File: config.mk
export PLATFORM = asap7
export DESIGN_NAME = branch_predictor
export DESIGN_NICKNAME = d
export VERILOG_FILES = /design/src/rtl/branch_predictor.sv
export SDC_FILE = /design/constraint.sdc
export NUM_CORES = 2
export LEC_CHECK = 0
export ABC_CLOCK_PERIOD_IN_PS = 435
export BUFFER_PORTS_ARGS = -buffer_cell BUFx3_ASAP7_75t_R
export CAP_MARGIN = 25
export CORE_MARGIN = 3
export CORE_UTILIZATION = 35
export CORNER = BC
export DETAILED_ROUTE_END_ITERATION = 16
export GPL_ROUTABILITY_DRIVEN = 0
export SETUP_SLACK_MARGIN = 10.0
export SKIP_CTS_REPAIR_TIMING = 1
export SLEW_MARGIN = 20
export SYNTH_ARGS = -nofsm -noshare
export SYNTH_HDL_FRONTEND = slang
export SYNTH_SLANG_ARGS = --single-unit
File: constraint.sdc
# times in ps, capacitances in fF
create_clock -name clk -period 435 [get_ports clk]
set_input_delay 0 -clock clk [delete_from_list [all_inputs] [get_ports clk]]
set_output_delay 0 -clock clk [all_outputs]
set_load 3 [all_outputs]
File: src/rtl/branch_predictor.sv
//------------------------------------------------------------------------------
// branch_predictor : direct-mapped 2-bit direction predictor with target buffer
// Revision: 1.0
//------------------------------------------------------------------------------
`default_nettype none

module branch_predictor #(
    parameter int         IDX_W    = 5,
    parameter logic [1:0] CNT_INIT = 2'b01
) (
    input  logic                clk,
    input  logic                rstn,
    input  logic [31:0]         pc_IF,
    output logic                predict_IF,
    output logic [31:0]         pred_target_IF,
    input  logic                record_we,
    input  logic [IDX_W-1:0]    record_pc,
    input  logic [29-IDX_W:0]   record_tag,
    input  logic                record_data,
    input  logic [31:0]         record_target
);

    localparam int DEPTH = 1 << IDX_W;
    localparam int TAG_W = 30 - IDX_W;

    logic             valid  [DEPTH];
    logic [TAG_W-1:0] tag    [DEPTH];
    logic [1:0]       cnt    [DEPTH];
    logic [31:0]      target [DEPTH];

    logic [IDX_W-1:0] lookup_idx;
    logic [TAG_W-1:0] lookup_tag;
    logic             lookup_hit;
    logic             unused_pc_bits;

    logic             upd_hit;
    logic [1:0]       upd_cnt;
    logic [1:0]       cnt_inc;
    logic [1:0]       cnt_dec;

    assign lookup_idx     = pc_IF[IDX_W+1:2];
    assign lookup_tag     = pc_IF[31:IDX_W+2];
    assign unused_pc_bits = ^pc_IF[1:0];

    // Reads see the registered table only, so a same-cycle update shows up next cycle
    assign lookup_hit     = valid[lookup_idx] && (tag[lookup_idx] == lookup_tag);
    assign predict_IF     = lookup_hit && cnt[lookup_idx][1];
    assign pred_target_IF = predict_IF ? target[lookup_idx] : 32'h0;

    assign upd_hit = valid[record_pc] && (tag[record_pc] == record_tag);
    assign upd_cnt = cnt[record_pc];
    assign cnt_inc = (upd_cnt == 2'b11) ? 2'b11 : upd_cnt + 2'b01;
    assign cnt_dec = (upd_cnt == 2'b00) ? 2'b00 : upd_cnt - 2'b01;

    always_ff @(posedge clk or negedge rstn) begin
        if (!rstn) begin
            for (int i = 0; i < DEPTH; i++) begin
                valid[i]  <= 1'b0;
                tag[i]    <= '0;
                cnt[i]    <= CNT_INIT;
                target[i] <= '0;
            end
        end else if (record_we) begin
            if (upd_hit) begin
                if (record_data) begin
                    cnt[record_pc]    <= cnt_inc;
                    target[record_pc] <= record_target;
                end else begin
                    cnt[record_pc]    <= cnt_dec;
                end
            end else if (record_data) begin
                // Taken miss allocates (replacing any alias); not-taken misses are never allocated
                valid[record_pc]  <= 1'b1;
                tag[record_pc]    <= record_tag;
                cnt[record_pc]    <= 2'b10;
                target[record_pc] <= record_target;
            end
        end
    end

endmodule

`default_nettype wire

; ---- Yosys cells after proc, flatten, opt, wreduce, memory -nomap -nowiden
; Cells that the tools add are included.
[classes]
addsub = 2
order_cmp = 3
eq_ne = 3
n_mux = 39
bitwise_logic = 7
reduce_logical = 9
[ops]
columns = operator, n
row1 = bitwise mux 1024 bit, 1
row2 = bitwise mux 800 bit, 1
row3 = binary-select mux 25 bit (select 5 bit), 2
row4 = two-way mux 64 bit, 3
row5 = binary-select mux 32 bit (select 5 bit), 1
row6 = demux 32 bit (select 5 bit), 1
row7 = bitwise mux 64 bit, 2
row8 = two-way mux 32 bit, 4
row9 = demux 25 bit (select 5 bit), 1
row10 = two-way mux 25 bit, 5
row11 = OR 32 bit, 2
row12 = == test 25 bit, 2
row13 = AND 32 bit, 1
row14 = inverter 32 bit, 1
row15 = binary-select mux 2 bit (select 5 bit), 2
row16 = two-way mux 2 bit, 7
row17 = greater-or-equal comparator 6 bit (second input constant), 2
row18 = inverter 5 -> 6 bit, 2
row19 = binary-select mux 1 bit (select 5 bit), 2
row20 = demux 2 bit (select 5 bit), 1
row21 = less-than comparator 6 x 1 -> 1 bit (second input constant), 1
row22 = demux 1 bit (select 5 bit), 1
row23 = two-way mux 1 bit, 5
row24 = logical AND 1 bit, 4
row25 = 8 further kinds, 9
[totals]
regBits = 1920
in_bits = 98
output_inout_bits = 33
wordCells = 191

; ---- Longest topological paths before layout
[depth]
depth_word = 9
depth_mapped = 17
depth_no_buf = 10

; ---- Least setup slack after synthesis
; OpenSTA, ideal clock, no wires.
[synth_timing]
path_kind = in2reg
start = in record_pc[1]
end = reg cnt[52] in the netlist's numbering
setup_ps = 14.7
arrival_ps = 342.0
t_required_ps = 420.3
slack_ps = 78.4
stages = 15
path_buffers = 5
path_cell_list = BUFx3 -> INVx2 -> BUFx3 -> AND3x1 -> BUFx2 -> OA211x2 -> OR5x1 -> OR3x1 -> XNOR2x2 -> AND5x1 -> AND5x2 -> BUFx3 -> BUFx3 -> AND2x2 -> OA21x2
[synth_via]
elab_chain_cells = 9
elab_cells_between_ends = 32
cone_classes = add/sub: 2 / order compare: 2 / eq/ne: 2 / mux: 18 / bitwise: 3 / reduce/logical: 5
[synth_rtl]
columns = item, line_no
row1 = from (decl), 17  ; input logic [IDX_W-1:0] record_pc,
row2 = inverter 5 -> 6 bit (not written as such) *, --
row3 = binary-select mux 2 bit (select 5 bit) (tied with other cells), 51  ; assign upd_cnt = cnt[record_pc];
row4 = two-way mux 2 bit (not written as such) or logical AND 1 bit (tied branches), --
row5 = two-way mux 2 bit (on tied branches), --
row6 = subtractor 2 x 1 -> 2 bit (tied with other cells), 53  ; assign cnt_dec = (upd_cnt == 2'b00) ? 2'b00 : upd_cnt - 2'b01;
row7 = two-way mux 2 bit (tied with other cells), 53
row8 = bitwise mux 64 bit (tied with other cells), 69  ; cnt[record_pc] <= cnt_dec;
row9 = two-way mux 64 bit (on tied branches), "65, 71"
row10 = two-way mux 64 bit, 64  ; if (upd_hit) begin
row11 = "to (signal, indexed assignment)", 66  ; cnt[record_pc] <= cnt_inc;
row12 = "to (signal, indexed assignment)", 69
row13 = to (decl), 28  ; logic [1:0] cnt [DEPTH];
; Mark *: on every way between the ends. The rest lies on a longest branch, timed or not. The select of a mux whose other input is x is not followed.
; A chain may end at the register's enable or synchronous reset.

; ---- Worst setup path in the final report
[layout_timing]
start = reg tag[717] in the netlist's numbering
end = out pred_target_IF[10]
[layout_via]
elab_chain_cells = 7
[layout_rtl]
columns = item, line_no
row1 = from (decl), 27  ; logic [TAG_W-1:0] tag [DEPTH];
row2 = "from (signal, indexed assignment)", 74  ; tag[record_pc] <= record_tag;
row3 = binary-select mux 25 bit (select 5 bit), 46  ; assign lookup_hit = valid[lookup_idx] && (tag[lookup_idx] == lookup_tag);
row4 = two-way mux 25 bit (not written as such) (2 in a row), 46
row5 = == test 25 bit, 46
row6 = logical AND 1 bit, 46
row7 = logical AND 1 bit, 47  ; assign predict_IF = lookup_hit && cnt[lookup_idx][1];
row8 = two-way mux 32 bit, 48  ; assign pred_target_IF = predict_IF ? target[lookup_idx] : 32'h0;
row9 = to (decl), 15  ; output logic [31:0] pred_target_IF,
; No other way between the ends. The select of a mux whose other input is x is not followed.

==> reports/metrics.csv <==
metric,value,unit
status,"finished, violations left",
failing checks,setup timing,
final worst path period share,110,%
clock tree buffer depth,4,
Initial Util,35.3,%
CTS Buf Count,106,
Unique masters post-synth,40,
M2 GRT Util,27.5,%
number of nets with antenna violations after routing,0,
filler cell count,22900,
clk_skew,14.7,ps
CTS Sinks,1920,
CP Class,flip-flop to output port,
Peak Freq,2090,MHz
Syn Inst Count,12400,
CP arrival,477,ps
nets,14500,
Die Height,74.5,um
fraction of layout cells with a size suffix above 1,24.1,%
Post-Syn Area per Cell,0.133,sq um
grt M4 use,4.25,%
CTS tree,built,
Critical Path RT,435,ps
slew margin rel.,7.33,%
M3 Resource Use GR,22.7,%
largest net degree at the start of global routing,119,
GRT Total Usage,11.6,%
Post-Route WL,57.2,mm
DRC,0,
Synth Register Bits,1920,
Syn-to-layout area delta,11.6,%
Die Span X,74.5,um
Hold Fails Final Rpt,0,
n_diodes,0,
root buf cell,BUFx16f,
final setup vio count,33,
# rows,252,
core area,4660,sq um
Non-Filler Instances,15200,
Pwr Density,10300,nW/um^2
critical-path maximum fanout,10,
RSZ-0062 raised after global routing,true,
max-slew violations,0,
Port Buffers,128,
Vias/cell,8.93,
Yosys warnings,1,
CP Launch Type,flip-flop,
worst skew pair latency,107,ps
"Remaining Overflow, GRT",0,
maximum vdd ir drop,5.16,mV
Clock transition at path regs,19,ps
fin worst setup slack,-42.5,ps
1st-iter DRT viols,4050,
Post-synth ARST share,100,%
worst hold path type,input pin to flip-flop,
cell area after synthesis,1640,sq um
critical path capture point type,output port,
drt first pass iters,6,
boundary pin count,131,
minimum clock period,477,ps
maxcap violations,0,
Leak Pwr,997,nW
Post-Place Cells,14600,
top_reg_cell synth,DFFASRHQNx1,
grt peak-use layer,M2,
setup TNS,-1156,ps
vias,136000,
WL per Instance,3.76,um
full die area,5550,sq um
final design utilization,39.3,%
Slew @ Worst Pin,297,ps
Post-DP HPWL,35.8,mm
first-pass GRT wire length,76.7,mm
H-tree depth,3,
sequential fraction of the synthesis area,44.3,%
vias in the first global route,106000,
placed cells by master (no fill, tap or decap), types with 13 or more instances in the layout:
cell,n
AND2x2,69
AND3x1,702
AND3x4,17
AND4x1,33
AO21x1,1433
AO32x1,119
AOI21x1,144
BUFx12,19
BUFx16f,13
BUFx2,425
BUFx24,98
BUFx3,516
BUFx6f,281
BUFx8,23
DFFASRHQNx1,1920
INVx1,1163
INVx3,25
NAND2x1,1247
NAND2x2,16
NOR2x1,778
NOR2x2,28
OA211x2,1096
OA21x2,772
OAI21x1,205
OR2x2,20
OR3x1,1182
OR4x1,38
OR5x1,35
TIEHIx1,1920
XNOR2x2,16
critical path: stages (launching register included):
cell and delay (ps):
DFFASRHQNx1 53, NAND2x1 8, OA211x2 27, OR3x1 20, OA211x2 25, OR3x1 29
AO33x2 38, AOI211x1 12, AND4x1 23, AND4x1 28, BUFx6f 16, BUFx6f 22
BUFx6f 15, AND3x1 22, BUFx3 18
cells in the mapped netlist (38+ instances only):
cell	instances	area share, %
BUFx3	81	0.43
AO21x1	1433	7.6
BUFx2	1165	5.2
AO32x1	119	0.84
AND3x1	726	3.9
AND2x2	69	0.37
NOR2x1	778	4.1
AOI21x1	144	1.0
DFFASRHQNx1	1920	44
OR4x1	38	0.24
INVx1	1168	3.1
OA21x2	772	4.8
OAI21x1	205	1.5
OR3x1	1183	6.3
OA211x2	1096	7.8
NAND2x1	1263	6.7
per-layer routing:
layer / share of wire, % / routed length (um)
M7: 0.026 / 15
M6: 0.075 / 43
M5: 2.7 / 1570
M4: 17 / 9530
M3: 47 / 26800
M2: 34 / 19200
stage by stage:
step / hold slack, ps / setup slack, ps / power [mW] / instance area, sq um
finish: 4.37 / -42.5 / 19.0 / 1830
global route: -1.98 / -50.7 / 19.4 / 1830
CTS: -130 / -62.9 / 18.8 / 1800
detailed placement: 3.15 / -11.6 / 12.6 / 1740
global placement: 5.08 / -10.3 / 12.6 / 1740
floorplan: -25.8 / 78.4 / 11.9 / 1730
layout make-up:
cell class	count	area, sq um	area share (%)
Inverter	1170	51.4	2.80
Clock inverter	32	3.31	0.181
Clock buffer	156	54.0	2.94
Tie cell	1920	84.0	4.58
Tap cell	758	22.1	1.21
Multi-Input combinational cell	8019	771	42.1
Timing Repair Buffer	1224	119	6.51
Sequential cell	1920	728	39.7
power breakdown:
part	internal, mW	switching [mW]
combinational	2.44	2.35
clock	3.74	2.54
sequential	7.04	0.862
registers in the layout, summed over array words and instances (netlist names):
register	flops
cnt	64
tag	800
target	1024
valid	32
cell families after synthesis:
group	after synthesis	synth area share, %
XOR/XNOR	23	0.225
other	1	0.00266
AO/OA/AOI/OAI	3801	23.9
flip-flops	1920	44.3
adder cells (fa/ha/maj)	2	0.0160
AND/OR/NAND/NOR	4193	22.6
buffers and inverters	2441	8.95
worst paths after layout:
path	start	endpoint	slack (ps)	cells past startpoint
max	tag[717]	pred_target_IF[10]	-42	14
min	record_target[31]	target[735]	4	7
max reg2reg	tag[233]	tag[315]	9	12
min reg2reg	valid[0]	valid[0]	42	1
max in group asynchronous	rstn	tag[161]	220	10
min in group asynchronous	rstn	target[203]	12	8
Note: power is estimated with default switching activity, not from simulation.
